Note: the PDK is modified. The flow below ran on IHP SG13G2 with a modified .lib file, in which the cells' delays, pin capacitances and power were randomly rescaled. The results are therefore not those of the original IHP SG13G2. The other PDK files (.lef, .gds, wire RC) are unchanged.

[src/rtl/spi_buf_pkg.sv]
// spi_ring_buffer shared types and default parameter values.
// Imported by the ring buffer top.
package spi_buf_pkg;

  localparam int DEF_DATA_W   = 16;
  localparam int DEF_DEPTH    = 32768;
  localparam int DEF_SPI_BITS = 16;

  typedef enum logic [2:0] {
    IDLE,
    WR,
    RD,
    RD_DATA,
    RD_OUT
  } state_e;

endpackage

[src/rtl/spi_word_capture.sv]
// Arms on spi_count==0, latches the SPI word on the last bit count.
// Holds one pending word; a second capture while pending is dropped.
module spi_word_capture #(
  parameter int DATA_W   = spi_buf_pkg::DEF_DATA_W,
  parameter int SPI_BITS = spi_buf_pkg::DEF_SPI_BITS
) (
  input  logic              clk,
  input  logic              rst_n,
  input  logic [7:0]        spi_count,
  input  logic [DATA_W-1:0] spi_word_in,
  input  logic              clr_pend,
  input  logic              flush,
  output logic [DATA_W-1:0] hold_word,
  output logic              pending,
  output logic              drop
);

  logic              armed_q, armed_d;
  logic              pend_q, pend_d;
  logic [DATA_W-1:0] hold_q, hold_d;
  logic              hit, busy, take;

  always_comb begin
    hit  = armed_q && (spi_count == 8'(SPI_BITS - 1));
    // the word being written this cycle frees the hold register
    busy = pend_q && !clr_pend;
    take = hit && !busy && !flush;
    drop = hit && busy && !flush;

    armed_d = armed_q;
    if (hit) begin
      armed_d = 1'b0;
    end else if (spi_count == 8'd0) begin
      armed_d = 1'b1;
    end

    hold_d = take ? spi_word_in : hold_q;

    pend_d = pend_q;
    if (flush || clr_pend) begin
      pend_d = 1'b0;
    end
    if (take) begin
      pend_d = 1'b1;
    end
  end

  always_ff @(posedge clk or negedge rst_n) begin
    if (!rst_n) begin
      armed_q <= 1'b1;
      pend_q  <= 1'b0;
      hold_q  <= '0;
    end else begin
      armed_q <= armed_d;
      pend_q  <= pend_d;
      hold_q  <= hold_d;
    end
  end

  assign hold_word = hold_q;
  assign pending   = pend_q;

endmodule

[src/rtl/spi_ring_buffer.sv]
// SPI-fed ring buffer over an external single-port synchronous RAM.
// Define RING_OVERWRITE_EN to overwrite the oldest word when full.
module spi_ring_buffer #(
  parameter int DATA_W   = spi_buf_pkg::DEF_DATA_W,
  parameter int DEPTH    = spi_buf_pkg::DEF_DEPTH,
  parameter int SPI_BITS = spi_buf_pkg::DEF_SPI_BITS,
  parameter int AW       = $clog2(DEPTH)
) (
  input  logic              clk,
  input  logic              rst_n,
  input  logic [7:0]        spi_count,
  input  logic [DATA_W-1:0] spi_word_in,
  input  logic              rd_req,
  input  logic              flush,
  input  logic              clr_ovf,
  output logic [AW-1:0]     ram_addr,
  output logic              ram_we,
  output logic [DATA_W-1:0] ram_wdata,
  input  logic [DATA_W-1:0] ram_rdata,
  output logic [DATA_W-1:0] rd_data,
  output logic              rd_valid,
  output logic [AW:0]       count,
  output logic              full,
  output logic              empty,
  output logic              overflow
);

  import spi_buf_pkg::*;

  localparam logic [AW:0]   FULL_CNT = (AW+1)'(DEPTH);
  localparam logic [AW:0]   CNT_ONE  = (AW+1)'(1);
  localparam logic [AW-1:0] PTR_ONE  = AW'(1);

  state_e            state_q, state_d;
  logic [AW-1:0]     wr_ptr_q, wr_ptr_d;
  logic [AW-1:0]     rd_ptr_q, rd_ptr_d;
  logic [AW:0]       count_q, count_d;
  logic              ovf_q, ovf_d;
  logic [DATA_W-1:0] rd_data_q, rd_data_d;

  logic [DATA_W-1:0] hold_word;
  logic              pending, drop, clr_pend, ovf_set;

  spi_word_capture #(
    .DATA_W   (DATA_W),
    .SPI_BITS (SPI_BITS)
  ) u_cap (
    .clk         (clk),
    .rst_n       (rst_n),
    .spi_count   (spi_count),
    .spi_word_in (spi_word_in),
    .clr_pend    (clr_pend),
    .flush       (flush),
    .hold_word   (hold_word),
    .pending     (pending),
    .drop        (drop)
  );

  assign full  = (count_q == FULL_CNT);
  assign empty = (count_q == '0);

  always_comb begin
    state_d   = state_q;
    wr_ptr_d  = wr_ptr_q;
    rd_ptr_d  = rd_ptr_q;
    count_d   = count_q;
    rd_data_d = rd_data_q;
    ram_we    = 1'b0;
    ram_addr  = '0;
    ram_wdata = '0;
    rd_valid  = 1'b0;
    clr_pend  = 1'b0;
    ovf_set   = drop;

    unique case (state_q)
      IDLE: begin
        if (pending) begin
          state_d = WR;
        end else if (rd_req && !empty) begin
          state_d = RD;
        end
      end
      WR: begin
        clr_pend  = 1'b1;
        state_d   = IDLE;
        ram_addr  = wr_ptr_q;
        ram_wdata = hold_word;
        if (!full) begin
          ram_we   = 1'b1;
          wr_ptr_d = wr_ptr_q + PTR_ONE;
          count_d  = count_q + CNT_ONE;
        end else begin
          ovf_set = 1'b1;
`ifdef RING_OVERWRITE_EN
          ram_we   = 1'b1;
          wr_ptr_d = wr_ptr_q + PTR_ONE;
          rd_ptr_d = rd_ptr_q + PTR_ONE;
`endif
        end
      end
      RD: begin
        ram_addr = rd_ptr_q;
        rd_ptr_d = rd_ptr_q + PTR_ONE;
        count_d  = count_q - CNT_ONE;
        state_d  = RD_DATA;
      end
      RD_DATA: begin
        rd_data_d = ram_rdata;
        state_d   = RD_OUT;
      end
      RD_OUT: begin
        rd_valid = !flush;
        state_d  = IDLE;
      end
      default: state_d = IDLE;
    endcase

    if (flush) begin
      state_d  = IDLE;
      wr_ptr_d = '0;
      rd_ptr_d = '0;
      count_d  = '0;
    end

    // a set event in the same cycle beats clr_ovf
    ovf_d = ovf_set ? 1'b1 : (clr_ovf ? 1'b0 : ovf_q);
  end

  always_ff @(posedge clk or negedge rst_n) begin
    if (!rst_n) begin
      state_q   <= IDLE;
      wr_ptr_q  <= '0;
      rd_ptr_q  <= '0;
      count_q   <= '0;
      ovf_q     <= 1'b0;
      rd_data_q <= '0;
    end else begin
      state_q   <= state_d;
      wr_ptr_q  <= wr_ptr_d;
      rd_ptr_q  <= rd_ptr_d;
      count_q   <= count_d;
      ovf_q     <= ovf_d;
      rd_data_q <= rd_data_d;
    end
  end

  assign count    = count_q;
  assign overflow = ovf_q;
  assign rd_data  = rd_data_q;

endmodule
[config.mk]
export PLATFORM = ihp-sg13g2
export DESIGN_NAME = spi_ring_buffer
export DESIGN_NICKNAME = d
export VERILOG_FILES = /design/src/rtl/spi_buf_pkg.sv /design/src/rtl/spi_word_capture.sv /design/src/rtl/spi_ring_buffer.sv
export SDC_FILE = /design/constraint.sdc
export NUM_CORES = 1
export LEC_CHECK = 0
export BUFFER_PORTS_ARGS = -buffer_cell sg13g2_buf_2
export CELL_PAD_IN_SITES_DETAIL_PLACEMENT = 0
export CELL_PAD_IN_SITES_GLOBAL_PLACEMENT = 1
export CORE_MARGIN = 22
export CORE_UTILIZATION = 47
export DETAILED_ROUTE_END_ITERATION = 16
export LIB_FILES = /design/modified/sg13g2_stdcell_typ_1p20V_25C.lib
export PLACE_DENSITY = 0.84
export SYNTH_ARGS = -nofsm -noshare
export SYNTH_HDL_FRONTEND = slang
export SYNTH_SLANG_ARGS = --single-unit
[constraint.sdc]
create_clock -name clk -period 2.39 [get_ports clk]
set_input_delay 0 -clock clk [delete_from_list [all_inputs] [get_ports clk]]
set_output_delay 0 -clock clk [all_outputs]
set_load 0.02 [all_outputs]
[ihp-sg13g2_excerpts/config.mk]
# Some lines of ihp-sg13g2/config.mk
# A value set with ?= is a default, which the design's own settings replace.
export DONT_USE_CELLS += \
sg13g2_lgcp_1 \
sg13g2_sighold \
sg13g2_slgcp_1 \
sg13g2_dfrbp_2
export IO_PLACER_V ?= Metal2
export IO_PLACER_H ?= Metal3
export CORE_MARGIN ?= 17.5
export PLACE_DENSITY ?= 0.65
export MIN_ROUTING_LAYER    ?= Metal2
export MAX_ROUTING_LAYER    ?= Metal5
[ihp-sg13g2_excerpts/tech.lef]
# Some lines of ihp-sg13g2/lef/sg13g2_tech.lef
LAYER Metal2
  TYPE ROUTING ;
  DIRECTION VERTICAL ;
  PITCH 0.48 ;
  WIDTH 0.20 ;
END Metal2
LAYER Metal3
  TYPE ROUTING ;
  DIRECTION HORIZONTAL ;
  PITCH 0.42 ;
  WIDTH 0.20 ;
END Metal3
LAYER Metal4
  TYPE ROUTING ;
  DIRECTION VERTICAL ;
  PITCH 0.48 ;
  WIDTH 0.20 ;
END Metal4
LAYER Metal5
  TYPE ROUTING ;
  DIRECTION HORIZONTAL ;
  PITCH 0.42 ;
  WIDTH 0.20 ;
END Metal5
# Some lines of ihp-sg13g2/lef/sg13g2_stdcell.lef
SITE CoreSite
  CLASS CORE ;
  SIZE 0.48 BY 3.78 ;
END CoreSite
[ihp-sg13g2_excerpts/setRC.tcl]
# Some lines of ihp-sg13g2/setRC.tcl
# kohm/um and pF/um, for estimates until the routed wires are extracted.
set_layer_rc -layer Metal2 -resistance 2.53519E-03 -capacitance 1.69121E-04
set_layer_rc -layer Metal3 -resistance 1.54329E-03 -capacitance 1.82832E-04
set_layer_rc -layer Metal4 -resistance 6.31424E-04 -capacitance 1.66454E-04
set_layer_rc -layer Metal5 -resistance 6.84051E-04 -capacitance 8.57431E-05
set_wire_rc -signal -resistance 2.07259E-03 -capacitance 1.73072E-04
set_wire_rc -clock -resistance 2.48603E-03 -capacitance 1.44812E-04
[ihp-sg13g2_excerpts/modified/cells.lib]
/* modified .lib (not the original values) */
/* Excerpt of the modified library that the flow read. It holds, for a selection of cell families,
   the type with the most instances after synthesis (run 1). Some cells of the worst setup path
   after synthesis (run 1) are included. Delay tables are given for some arcs of that path, cut to
   the rows and columns near its slews and loads. Where several tables fit an arc's edges, the
   slowest sets its delay; tables that set no delay on this path are left out. Further tables are
   examples, with their first few index points only. Everything else is left out. */
/* /design/modified/sg13g2_stdcell_typ_1p20V_25C.lib (modified) */
library (sg13g2_stdcell_typ_1p20V_25C) {
  delay_model : table_lookup;
  capacitive_load_unit (1,pf);
  leakage_power_unit : "1pW";
  time_unit : "1ns";
  voltage_unit : "1V";
  nom_voltage : 1.2;
  power_lut_template (POWER_7x7ds1) {
    variable_1 : input_transition_time;
    variable_2 : total_output_net_capacitance;
  }
  lu_table_template (TIMING_DELAY_7x7ds1) {
    variable_1 : input_net_transition;
    variable_2 : total_output_net_capacitance;
  }
  power_lut_template (passive_POWER_7x1ds1) {
    variable_1 : input_transition_time;
  }
  cell (sg13g2_a22oi_1) {
    area : 10.8486;
    cell_leakage_power : 120.813;
    pin (Y) {
      direction : "output";
      function : "!((A1*A2)+(B1*B2))";
      timing () {
        related_pin : "A1";
        timing_sense : negative_unate;
        timing_type : combinational;
        cell_rise (TIMING_DELAY_7x7ds1) {
          index_1 ("0.0186, 0.0966");
          index_2 ("0.001, 0.0234");
          values ( \
            "0.0643496, 0.220804", \
            "0.0976133, 0.260439" \
          );
        }
      }
    }
    pin (A1) {
      direction : "input";
      capacitance : 0.00344501;
    }
    pin (A2) {
      direction : "input";
      capacitance : 0.00343622;
    }
    pin (B1) {
      direction : "input";
      capacitance : 0.00337204;
    }
    pin (B2) {
      direction : "input";
      capacitance : 0.00334708;
    }
  }
  cell (sg13g2_and2_1) {
    area : 9.072;
    cell_leakage_power : 130.73;
    pin (X) {
      direction : "output";
      function : "(A*B)";
    }
    pin (A) {
      direction : "input";
      capacitance : 0.00302565;
    }
    pin (B) {
      direction : "input";
      capacitance : 0.00301798;
    }
  }
  cell (sg13g2_and4_2) {
    area : 16.3296;
    pin (X) {
      direction : "output";
      function : "(A*B*C*D)";
      timing () {
        related_pin : "C";
        timing_sense : positive_unate;
        timing_type : combinational;
        cell_rise (TIMING_DELAY_7x7ds1) {
          index_1 ("0.0186, 0.0966");
          index_2 ("0.001, 0.0468");
          values ( \
            "0.187076, 0.299603", \
            "0.220137, 0.333494" \
          );
        }
      }
    }
    pin (A) {
      direction : "input";
      capacitance : 0.00282467;
    }
    pin (B) {
      direction : "input";
      capacitance : 0.00296617;
    }
    pin (C) {
      direction : "input";
      capacitance : 0.00296356;
    }
    pin (D) {
      direction : "input";
      capacitance : 0.00297155;
    }
  }
  cell (sg13g2_buf_2) {
    area : 9.072;
    cell_leakage_power : 208.777;
    pin (X) {
      direction : "output";
      function : "A";
    }
    pin (A) {
      direction : "input";
      capacitance : 0.00204302;
    }
  }
  cell (sg13g2_buf_8) {
    area : 23.5872;
    pin (X) {
      direction : "output";
      function : "A";
      timing () {
        related_pin : "A";
        timing_sense : positive_unate;
        timing_type : combinational;
        cell_rise (TIMING_DELAY_7x7ds1) {
          index_1 ("0.0186, 0.0966");
          index_2 ("0.001, 0.1872");
          values ( \
            "0.0687206, 0.158315", \
            "0.115225, 0.206265" \
          );
        }
      }
    }
    pin (A) {
      direction : "input";
      capacitance : 0.00668131;
    }
  }
  cell (sg13g2_dfrbpq_1) {
    area : 48.9888;
    cell_leakage_power : 551.357;
    pin (Q) {
      direction : "output";
      function : "IQ";
      timing () {
        related_pin : "CLK";
        timing_sense : non_unate;
        timing_type : rising_edge;
        cell_rise (TIMING_DELAY_7x7ds1) {
          index_1 ("0.0186, 0.0966, 0.174");
          index_2 ("0.001, 0.0234");
          values ( \
            "0.181322, 0.257005", \
            "0.224904, 0.301254", \
            "0.25468, 0.33089" \
          );
        }
      }
    }
    pin (CLK) {
      direction : "input";
      capacitance : 0.00279738;
      internal_power () {
        rise_power (passive_POWER_7x1ds1) {
          index_1 ("0.0186, 0.0966, 0.174");
          values ( \
            "0.0151341, 0.0146049, 0.0146411" \
          );
        }
      }
    }
    pin (D) {
      direction : "input";
      capacitance : 0.00143382;
    }
    pin (RESET_B) {
      direction : "input";
      capacitance : 0.00513753;
    }
    ff (IQ,IQN) {
      clear : "RESET_B'";
      clocked_on : "CLK";
      next_state : "D";
    }
  }
  cell (sg13g2_inv_1) {
    area : 5.4432;
    cell_leakage_power : 69.9336;
    pin (Y) {
      direction : "output";
      function : "!(A)";
      timing () {
        related_pin : "A";
        timing_sense : negative_unate;
        timing_type : combinational;
        cell_rise (TIMING_DELAY_7x7ds1) {
          index_1 ("0.0186, 0.0966");
          index_2 ("0.001, 0.0234, 0.039");
          values ( \
            "0.0265285, 0.109517, 0.165297", \
            "0.0513851, 0.164319, 0.222321" \
          );
        }
      }
    }
    pin (A) {
      direction : "input";
      capacitance : 0.00263805;
    }
  }
  cell (sg13g2_mux2_1) {
    area : 18.144;
    cell_leakage_power : 221.705;
    pin (X) {
      direction : "output";
      function : "(!S*A0)+(S*A1)";
      timing () {
        related_pin : "A0";
        timing_sense : positive_unate;
        timing_type : combinational;
        cell_rise (TIMING_DELAY_7x7ds1) {
          index_1 ("0.0186, 0.0966, 0.174");
          index_2 ("0.001, 0.0234");
          values ( \
            "0.0785401, 0.148746", \
            "0.113845, 0.184382", \
            "0.13787, 0.209294" \
          );
        }
      }
      internal_power () {
        related_pin : "S";
        rise_power (POWER_7x7ds1) {
          index_1 ("0.0186, 0.0966");
          index_2 ("0.001, 0.0234");
          values ( \
            "0.0138875, 0.0144698", \
            "0.0137477, 0.0143005" \
          );
        }
      }
    }
    pin (A0) {
      direction : "input";
      capacitance : 0.00283616;
    }
    pin (A1) {
      direction : "input";
      capacitance : 0.0029423;
    }
    pin (S) {
      direction : "input";
      capacitance : 0.00515132;
    }
  }
  cell (sg13g2_nand2_1) {
    area : 7.2576;
    cell_leakage_power : 62.5591;
    pin (Y) {
      direction : "output";
      function : "!(A*B)";
    }
    pin (A) {
      direction : "input";
      capacitance : 0.00227988;
    }
    pin (B) {
      direction : "input";
      capacitance : 0.00235271;
    }
  }
  cell (sg13g2_nand4_1) {
    area : 10.8864;
    pin (Y) {
      direction : "output";
      function : "!(A*B*C*D)";
      timing () {
        related_pin : "D";
        timing_sense : negative_unate;
        timing_type : combinational;
        cell_fall (TIMING_DELAY_7x7ds1) {
          index_1 ("0.0186, 0.0966, 0.174");
          index_2 ("0.001, 0.0234, 0.039");
          values ( \
            "0.0937406, 0.294806, 0.433286", \
            "0.122937, 0.327683, 0.466571", \
            "0.142945, 0.354183, 0.493679" \
          );
        }
      }
    }
    pin (A) {
      direction : "input";
      capacitance : 0.00226811;
    }
    pin (B) {
      direction : "input";
      capacitance : 0.00237817;
    }
    pin (C) {
      direction : "input";
      capacitance : 0.00239297;
    }
    pin (D) {
      direction : "input";
      capacitance : 0.00236948;
    }
  }
  cell (sg13g2_nor2_1) {
    area : 7.2576;
    cell_leakage_power : 117.751;
    pin (Y) {
      direction : "output";
      function : "!(A+B)";
      internal_power () {
        related_pin : "B";
        rise_power (POWER_7x7ds1) {
          index_1 ("0.0186, 0.0966");
          index_2 ("0.001, 0.0234, 0.039");
          values ( \
            "0.00227585, 0.00270153, 0.00270408", \
            "0.00219086, 0.00244346, 0.00247965" \
          );
        }
      }
    }
    pin (A) {
      direction : "input";
      capacitance : 0.00297987;
    }
    pin (B) {
      direction : "input";
      capacitance : 0.00286068;
    }
  }
  cell (sg13g2_nor2_2) {
    area : 10.8864;
    pin (Y) {
      direction : "output";
      function : "!(A+B)";
      timing () {
        related_pin : "B";
        timing_sense : negative_unate;
        timing_type : combinational;
        cell_rise (TIMING_DELAY_7x7ds1) {
          index_1 ("0.0186, 0.0966");
          index_2 ("0.001, 0.0234");
          values ( \
            "0.0316821, 0.101304", \
            "0.0526166, 0.135907" \
          );
        }
      }
    }
    pin (A) {
      direction : "input";
      capacitance : 0.00568725;
    }
    pin (B) {
      direction : "input";
      capacitance : 0.00549223;
    }
  }
  cell (sg13g2_nor2b_2) {
    area : 12.7008;
    pin (Y) {
      direction : "output";
      function : "!(A+!B_N)";
      timing () {
        related_pin : "B_N";
        timing_sense : positive_unate;
        timing_type : combinational;
        cell_rise (TIMING_DELAY_7x7ds1) {
          index_1 ("0.0186, 0.0966, 0.174");
          index_2 ("0.001, 0.0468, 0.078");
          values ( \
            "0.0801284, 0.218262, 0.309856", \
            "0.118916, 0.25717, 0.349054", \
            "0.144667, 0.283729, 0.375578" \
          );
        }
      }
    }
    pin (A) {
      direction : "input";
      capacitance : 0.00555822;
    }
    pin (B_N) {
      direction : "input";
      capacitance : 0.00262686;
    }
  }
  cell (sg13g2_o21ai_1) {
    area : 9.072;
    cell_leakage_power : 169.698;
    pin (Y) {
      direction : "output";
      function : "!((A1+A2)*B1)";
      timing () {
        related_pin : "A1";
        timing_sense : negative_unate;
        timing_type : combinational;
        cell_rise (TIMING_DELAY_7x7ds1) {
          index_1 ("0.0186, 0.0966");
          index_2 ("0.001, 0.0234, 0.039");
          values ( \
            "0.0447838, 0.14983, 0.221759", \
            "0.0638834, 0.171541, 0.24366" \
          );
        }
      }
    }
    pin (A1) {
      direction : "input";
      capacitance : 0.00273096;
    }
    pin (A2) {
      direction : "input";
      capacitance : 0.00270589;
    }
    pin (B1) {
      direction : "input";
      capacitance : 0.0025998;
    }
  }
  cell (sg13g2_or2_1) {
    area : 9.072;
    cell_leakage_power : 90.767;
    pin (X) {
      direction : "output";
      function : "(A+B)";
      timing () {
        related_pin : "A";
        timing_sense : positive_unate;
        timing_type : combinational;
        cell_rise (TIMING_DELAY_7x7ds1) {
          index_1 ("0.0186, 0.0966");
          index_2 ("0.001, 0.0234, 0.039");
          values ( \
            "0.06764, 0.146809, 0.198929", \
            "0.112236, 0.192034, 0.244217" \
          );
        }
      }
    }
    pin (A) {
      direction : "input";
      capacitance : 0.00246875;
    }
    pin (B) {
      direction : "input";
      capacitance : 0.00229712;
    }
  }
  cell (sg13g2_xnor2_1) {
    area : 14.5152;
    cell_leakage_power : 179.186;
    pin (Y) {
      direction : "output";
      function : "!(A^B)";
    }
    pin (A) {
      direction : "input";
      capacitance : 0.00466609;
    }
    pin (B) {
      direction : "input";
      capacitance : 0.0042233;
    }
  }
  cell (sg13g2_xor2_1) {
    area : 14.5152;
    pin (X) {
      direction : "output";
      function : "(A^B)";
      timing () {
        related_pin : "B";
        timing_sense : positive_unate;
        timing_type : combinational;
        when : "!A";
        cell_fall (TIMING_DELAY_7x7ds1) {
          index_1 ("0.0966, 0.174");
          index_2 ("0.001, 0.0234");
          values ( \
            "0.105447, 0.164062", \
            "0.125427, 0.185517" \
          );
        }
      }
    }
    pin (A) {
      direction : "input";
      capacitance : 0.00476857;
    }
    pin (B) {
      direction : "input";
      capacitance : 0.00426256;
    }
  }
}
# results with the modified .lib
## The excerpt's cells in the synthesized netlist (run 1)

Instances and area:

| cell type | count | total area (sq um) |
|---|---|---|
| dfrbpq_1 | 84 | 4115.1 |
| nor2_1 | 59 | 428.2 |
| mux2_1 | 33 | 598.8 |
| xnor2_1 | 29 | 420.9 |
| a22oi_1 | 29 | 314.6 |
| and2_1 | 28 | 254.0 |
| inv_1 | 26 | 141.5 |
| nand2_1 | 18 | 130.6 |
| xor2_1 | 15 | 217.7 |
| buf_2 | 15 | 136.1 |
| nand4_1 | 13 | 141.5 |
| buf_8 | 7 | 165.1 |
| o21ai_1 | 4 | 36.3 |
| nor2_2 | 2 | 21.8 |
| or2_1 | 2 | 18.1 |
| and4_2 | 1 | 16.3 |
| nor2b_2 | 1 | 12.7 |
| types not in the excerpt (17) | 85 | 927.2 |
| all cells | 451 | 8096.6 |

## Cell delays on the worst setup path before layout (run 1)

OpenSTA, ideal clock, no wires.

- Path type: reg-to-reg
- Clock arrival at the launching flip-flop: 0.0000 ns

Arcs:

| cell type | arc | transitions | slew at the input (ns) | fanout | output load (pF) | cell delay (ns) |
|---|---|---|---|---|---|---|
| dfrbpq_1 | CLK->Q | rise->rise | 0.0000 | 1 | 0.0135 | 0.2132 |
| buf_16 | A->X | rise->rise | 0.0756 | 8 | 0.0224 | 0.1080 |
| nor2b_2 | B_N->Y | rise->rise | 0.0274 | 1 | 0.0068 | 0.1020 |
| buf_8 | A->X | rise->rise | 0.0485 | 7 | 0.0242 | 0.0978 |
| and4_2 | C->X | rise->rise | 0.0331 | 4 | 0.0122 | 0.2207 |
| and4_1 | D->X | rise->rise | 0.0685 | 1 | 0.0068 | 0.2041 |
| buf_8 | A->X | rise->rise | 0.0612 | 10 | 0.0270 | 0.1068 |
| nand4_1 | D->Y | rise->fall | 0.0354 | 1 | 0.0042 | 0.1288 |
| xor2_1 | B->X | fall->fall | 0.1031 | 1 | 0.0054 | 0.1185 |
| nor2_2 | B->Y | fall->rise | 0.0616 | 1 | 0.0014 | 0.0447 |

- Arrival: 1.3445 ns
- Required time: 2.2487 ns
- Setup slack: 0.9042 ns

# results with the modified .lib
==> results_dict.tcl, run 1 <==
set metrics [dict create \
    report.final.slew_viol_count 0 \
    violations "fanout limit" \
    rows 34 \
    synth-seq-cells 84 \
    fin_util_pct 59.94 \
    wl_mm 16.75 \
    clk_path_buf_depth 2 \
    insertion_delay_ns 0.40 \
    dpl.hpwl_mm 12.71 \
    antenna_found_initial 0 \
    grt_pass1_vias 3889 \
    finClkSkew_ns 0.01087 \
    synth_nets 496 \
    comb_power_share_pct 22.6 \
    r2r_cells 7 \
    hold_violations 0 \
    die_w_um 175.3 \
    path_clk_slew_ns 0.04 \
    numCtsBuffers 17 \
    taps 0 \
    grt_use_metal3_pct 12.00 \
    grt_max_degree 17 \
    synth_area_um2 8098 \
    diodes 0 \
    cp-start-kind "register" \
    cts_max_level 4 \
    max_slew_margin_pct 84.19 \
    crit_type "reg2out" \
    core_um2 16840 \
    area_delta_synth_final_pct 24.67 \
    reg2reg_slack_ns 0.63 \
    tns_ns 0 \
    syn_area_per_cell_um2 17.95 \
    drv_cap 0 \
    crit_fanout 8 \
    dr.first_iter.drc_count 124 \
    start_util_pct 48.08 \
    clkSinkCount 84 \
    internal_power_mw 4.401 \
    die_h_um 175.3 \
    rsz0062_at_grt "false" \
    yosysWarnings 1 \
    setup_viol 0 \
    pwr-share-clk_pct 19.4 \
    fmax_ghz 0.4919 \
    via_per_inst 5.771 \
    yosysSeqAreaShare_pct 50.82 \
    min_period_over_period_pct 85.07 \
    ios 113 \
    grt_pass1_wl_mm 26.40 \
    synth_cell_types 34 \
    place_worst_setup_slack_ns 0.6707 \
    fillCellCount 865 \
    switching_share_pct 20.73 \
    cts-root-buf "buf_4" \
    power_mw 5.552 \
    drtAntennaViolNets 0 \
    setup_ws_ns 0.3569 \
    period_needed_ns 2.033 \
    power_switching_mw 1.151 \
    port_buffers 112 \
    p_leak_nw 570.0 \
    crit_path_end_kind "output port" \
    drc 0 \
    required_ns 2.39 \
    hold_class "in2reg" \
    drive_gt1_share_pct 24.01 \
    power_per_cell_area_nw_per_um2 550.0 \
    syn_inst 451 \
    critPathArrivalTime_ns 2.03 \
    hp-start "spi_count[2]" \
    track_usage_pct 7.580 \
    firstDrtPassIters 4 \
    setup.worst_path.start "state_q[2]$_DFFE_PN0P_" \
    wire_per_inst_um 26.63 \
    grt_remaining_overflow 0 \
    dieArea_um2 30720 \
    finalWeightedCongestion 0.5782 \
    grt.busiest_layer "Metal2" \
    gr-usage-metal4_pct 0.1481 \
    cts_resized 0 \
    vdd_drop_max_mv 6.824 \
    metal2_usage_pct 19.00 \
    cts_tree "built" \
    whs_path_depth 5 \
    nNetsFinal 664 \
    seqPwrFrac_pct 57.9 \
    r2r_start "count[2]$_DFFE_PN0P_" \
    worst_slew_pin_slew_ns 0.3963 \
    status "complete, but fails checks" \
    drv_fanout 1 \
    vias 3630 \
]
-- what timing repair did --
action	CTS	global route
hold buffers	39	0
endpoints found under the hold margin	41	0
setup buffers	0	0
-- final timing paths --
| path | endpoint |
|---|---|
| max | ram_addr[9] |
| min | u_cap.pending$_DFFE_PN0P_ |
| max reg2reg | count[5]$_DFFE_PN0P_ |
| min reg2reg | overflow$_DFFE_PN0P_ |
| max in group asynchronous | count[3]$_DFFE_PN0P_ |
| min in group asynchronous | u_cap.hold_word[14]$_DFFE_PN0P_ |
-- layout make-up --
class / count / area (um^2) / area share, %
clock buffers: 29 / 566.1 / 5.607
inverters: 28 / 166.9 / 1.653
flip-flops and latches: 84 / 4115 / 40.76
repair buffers: 191 / 1945 / 19.27
multi-input cells: 297 / 3302 / 32.71
-- cells by family after synthesis --
logic type	after synthesis	synth area share [%]
XOR/XNOR	44	7.888
AO/OA/AOI/OAI	44	5.768
AND/OR/NAND/NOR	176	19.72
buffers and inverters	70	8.404
flip-flops	84	50.82
multiplexers	33	7.395
-- registers in the layout, indices dropped and copies added (netlist names) --
register         cells
u_cap.armed_q        1
count               16
overflow             1
u_cap.hold_word     16
wr_ptr_q            15
rd_data             16
u_cap.pending        1
state_q              3
rd_ptr_q            15
-- cells in the mapped netlist --
cell,number,share of area (%)
a21oi_1,7,0.78
nand3_1,15,1.7
buf_1,15,1.3
nor4_1,6,0.81
dfrbpq_1,84,51
mux2_1,33,7.4
nand3b_1,2,0.31
nor4_2,2,0.54
nor2_2,2,0.27
nor3_1,6,0.67
buf_16,1,0.56
and2_1,28,3.1
xor2_1,15,2.7
inv_8,1,0.22
a21oi_2,1,0.18
inv_1,26,1.7
and4_2,1,0.20
a21o_1,3,0.47
a22oi_1,29,3.9
and4_1,8,1.4
nor2_1,59,5.3
xnor2_1,29,5.2
nand4_1,13,1.7
buf_8,7,2.0
buf_2,15,1.7
buf_4,4,0.72
nor2b_2,1,0.16
inv_2,1,0.090
nand2_1,18,1.6
nor2b_1,6,0.67
or2_1,2,0.22
o21ai_1,4,0.45
and3_1,4,0.63
nand2b_1,3,0.34
-- critical path, stage by stage (launching register included) --
cell and delay, ns:
dfrbpq_1 0.27, nand2b_1 0.16, nor2_1 0.34, buf_1 0.31, buf_1 0.27, a22oi_1 0.12, inv_1 0.06, buf_2 0.13
-- power groups by stage --
stage          registers [mW]  logic, mW  clock network (mW)
6_report                 3.22       1.26                1.08
5_1_grt                  3.24       1.37                1.16
4_1_cts                  3.22       1.27                1.11
3_5_place_dp             3.25       1.22                   0
3_3_place_gp             3.24       1.21                   0
2_1_floorplan            3.31      0.841                   0
-- layer usage --
layer	share of wire, %	wire length, um
Metal2	54	8992
Metal5	0	0
Metal3	45	7486
Metal4	1.6	273
-- cell usage in the layout (no fill, tap or decap), drive strengths merged, types with 6 or more instances in the layout --
cell,synthesis,routed
nand4,13,13
nor2b,7,7
dlygate4sd3,0,39
mux2,33,33
buf,42,181
xnor2,29,29
nand3,15,15
dfrbpq,84,84
nand2,18,18
and2,28,28
and4,9,9
nor4,8,8
nor2,61,61
a21oi,8,8
xor2,15,15
inv,28,28
a22oi,29,29
nor3,6,6
-- stage by stage --
stage / area, um^2 / hold WS [ns] / cells
after detailed placement: 8892 / 0.2042 / 561
after CTS: 10100 / 0.003491 / 629
final: 10100 / 0.02759 / 629
after global routing: 10100 / 0.01576 / 629
after global placement: 8892 / 0.1989 / 561
after floorplan: 8098 / 0.1087 / 451
(Power assumes the default switching activity.)
==> inputs of run 2 (changes only) <==
BUFFER_PORTS_ARGS = default   (was -buffer_cell sg13g2_buf_2)
CORE_UTILIZATION = 45   (was 47)
DONT_BUFFER_PORTS = 1   (was default)
PLACE_DENSITY = 0.72   (was 0.84)
SETUP_SLACK_MARGIN = 0.2   (was default)
# results with the modified .lib
==> run 2 against run 1 <==
Effect of this change:
- the run still ends with fanout limit unresolved
- clock power is essentially flat
- maximum frequency rose by 3.9%
- count of clock-buffer cells in the layout is the same
- hold slack improved by 0.021 ns
- global-route usage fell by 0.70 points
- die area increased by 3.3%
- combinational power is 27% lower
- total power down 3.2%
- first-iteration DRC count shrank 22%
- critical path type unchanged
- largest cell class unchanged
- largest power group unchanged
==> results_dict.tcl, run 2 (same netlist as run 1, synthesis figures left out) <==
set metrics [dict create \
    drv_cap 0 \
    cp-start-kind "register" \
    layout_common_cells "84 x dfrbpq_1, 58 x nor2_1, 41 x dlygate4sd3_1" \
    crit_fanout 8 \
    insertion_delay_ns 0.38 \
    start_util_pct 45.70 \
    finalWeightedCongestion 0.5872 \
    grt_max_degree 85 \
    drv_fanout 2 \
    period_needed_ns 1.957 \
    dpl.hpwl_mm 10.96 \
    wl_mm 16.10 \
    firstDrtPassIters 4 \
    p_leak_nw 706.5 \
    taps 0 \
    grt_pass1_vias 3400 \
    numCtsBuffers 17 \
    status "complete, but fails checks" \
    placed_area_um2 7737 \
    multi_input_area_um2 3306 \
    clkSinkCount 84 \
    drtAntennaViolNets 0 \
    drive_gt1_share_pct 8.039 \
    core_um2 17720 \
    area_delta_synth_final_pct 12.23 \
    drc 0 \
    cts_max_level 4 \
    dieArea_um2 31740 \
    grt_pass1_wl_mm 24.31 \
    critPathArrivalTime_ns 1.96 \
    clk_path_buf_depth 2 \
    cts_tree "built" \
    dr.first_iter.drc_count 97 \
    nNetsFinal 545 \
    final_common_cell "dfrbpq_1" \
    port_buffers 0 \
    r2r_cells 7 \
    wire_per_inst_um 31.56 \
    power_per_cell_area_nw_per_um2 591.5 \
    ios 113 \
    hold_violations 0 \
    finClkSkew_ns 0.006673 \
    antenna_found_initial 0 \
    via_per_inst 6.308 \
    max_slew_margin_pct 78.94 \
    violations "fanout limit" \
    fillCellCount 947 \
    seq_area_um2 4115 \
    path_clk_slew_ns 0.05 \
    track_usage_pct 6.879 \
    crit_type "reg2out" \
    worst_slew_pin_slew_ns 0.5282 \
    die_h_um 178.1 \
    diodes 0 \
    whs_path_depth 4 \
    cts-root-buf "buf_4" \
    tns_ns 0 \
    vdd_drop_max_mv 10.97 \
    crit_path_end_kind "output port" \
    required_ns 2.39 \
    vias 3217 \
    grt_remaining_overflow 0 \
    cts_setup_buffers 0 \
    setup_viol 0 \
    die_w_um 178.1 \
    fin_area_um2 9088 \
    fmax_ghz 0.5110 \
    rows 35 \
    min_period_over_period_pct 81.88 \
    report.final.slew_viol_count 0 \
    rsz0062_at_grt "false" \
    hold_class "in2reg" \
]
## run 2: worst paths after layout
path | startpoint | end | slack, ns
worst max-delay path | state_q[1]$_DFFE_PN0P_ | ram_addr[7] | 0.43
min in group asynchronous | rst_n | rd_data[2]$_DFFE_PN0P_ | 0.49
max in group asynchronous | rst_n | rd_ptr_q[1]$_DFFE_PN0P_ | 1.82
worst max register to register | count[2]$_DFFE_PN0P_ | count[12]$_DFFE_PN0P_ | 0.58
worst min-delay path | spi_count[1] | overflow$_DFFE_PN0P_ | 0.05
worst min register to register | u_cap.hold_word[7]$_DFFE_PN0P_ | u_cap.hold_word[7]$_DFFE_PN0P_ | 0.36
## run 2: metrics by stage
step	util [%]	cells	total power, mW	setup WS (ns)	hold slack, ns
finish	51.30	510	5.376	0.4331	0.04852
global route	51.30	510	5.585	0.2285	0.04838
CTS	50.55	499	5.378	0.2515	-0.2439
detailed placement	43.67	430	4.254	0.5859	0.08625
global placement	43.67	430	4.240	0.6465	0.08531
floorplan	-	451	4.154	0.9042	0.1087
## run 2: timing repair
item,in CTS,in global routing
endpoints found under the hold margin,168,84
endpoints found under the setup margin,0,12
gates resized for setup,0,2
hold buffers,40,2
## run 2: power by group
part           internal, mW  switching (mW)
Combinational         0.460           0.463
Clock                 0.718           0.362
Sequential             3.08           0.295
## run 2: worst max-delay path, cell delays in order, from the launching register on
cell,delay [ns]
dfrbpq_1,0.30
nor2b_2,0.26
and2_1,0.22
buf_1,0.21
buf_1,0.26
a22oi_1,0.16
inv_1,0.16
## run 2: cell type report
class / count / share of cell area, %
inverter: 28 / 1.837
timing repair buffer: 72 / 10.28
clock buffer: 29 / 6.229
sequential: 84 / 45.28
multi-input combinational: 297 / 36.37
## run 2: metal layers
| layer | up-vias | wire length [um] | global-route usage, % |
|---|---|---|---|
| Metal1 | 1688 | - | - |
| Metal2 | 1497 | 8615 | 16.99 |
| Metal3 | 32 | 7325 | 11.19 |
| Metal4 | 0 | 154 | 0 |
| Metal5 | - | 0 | 0 |
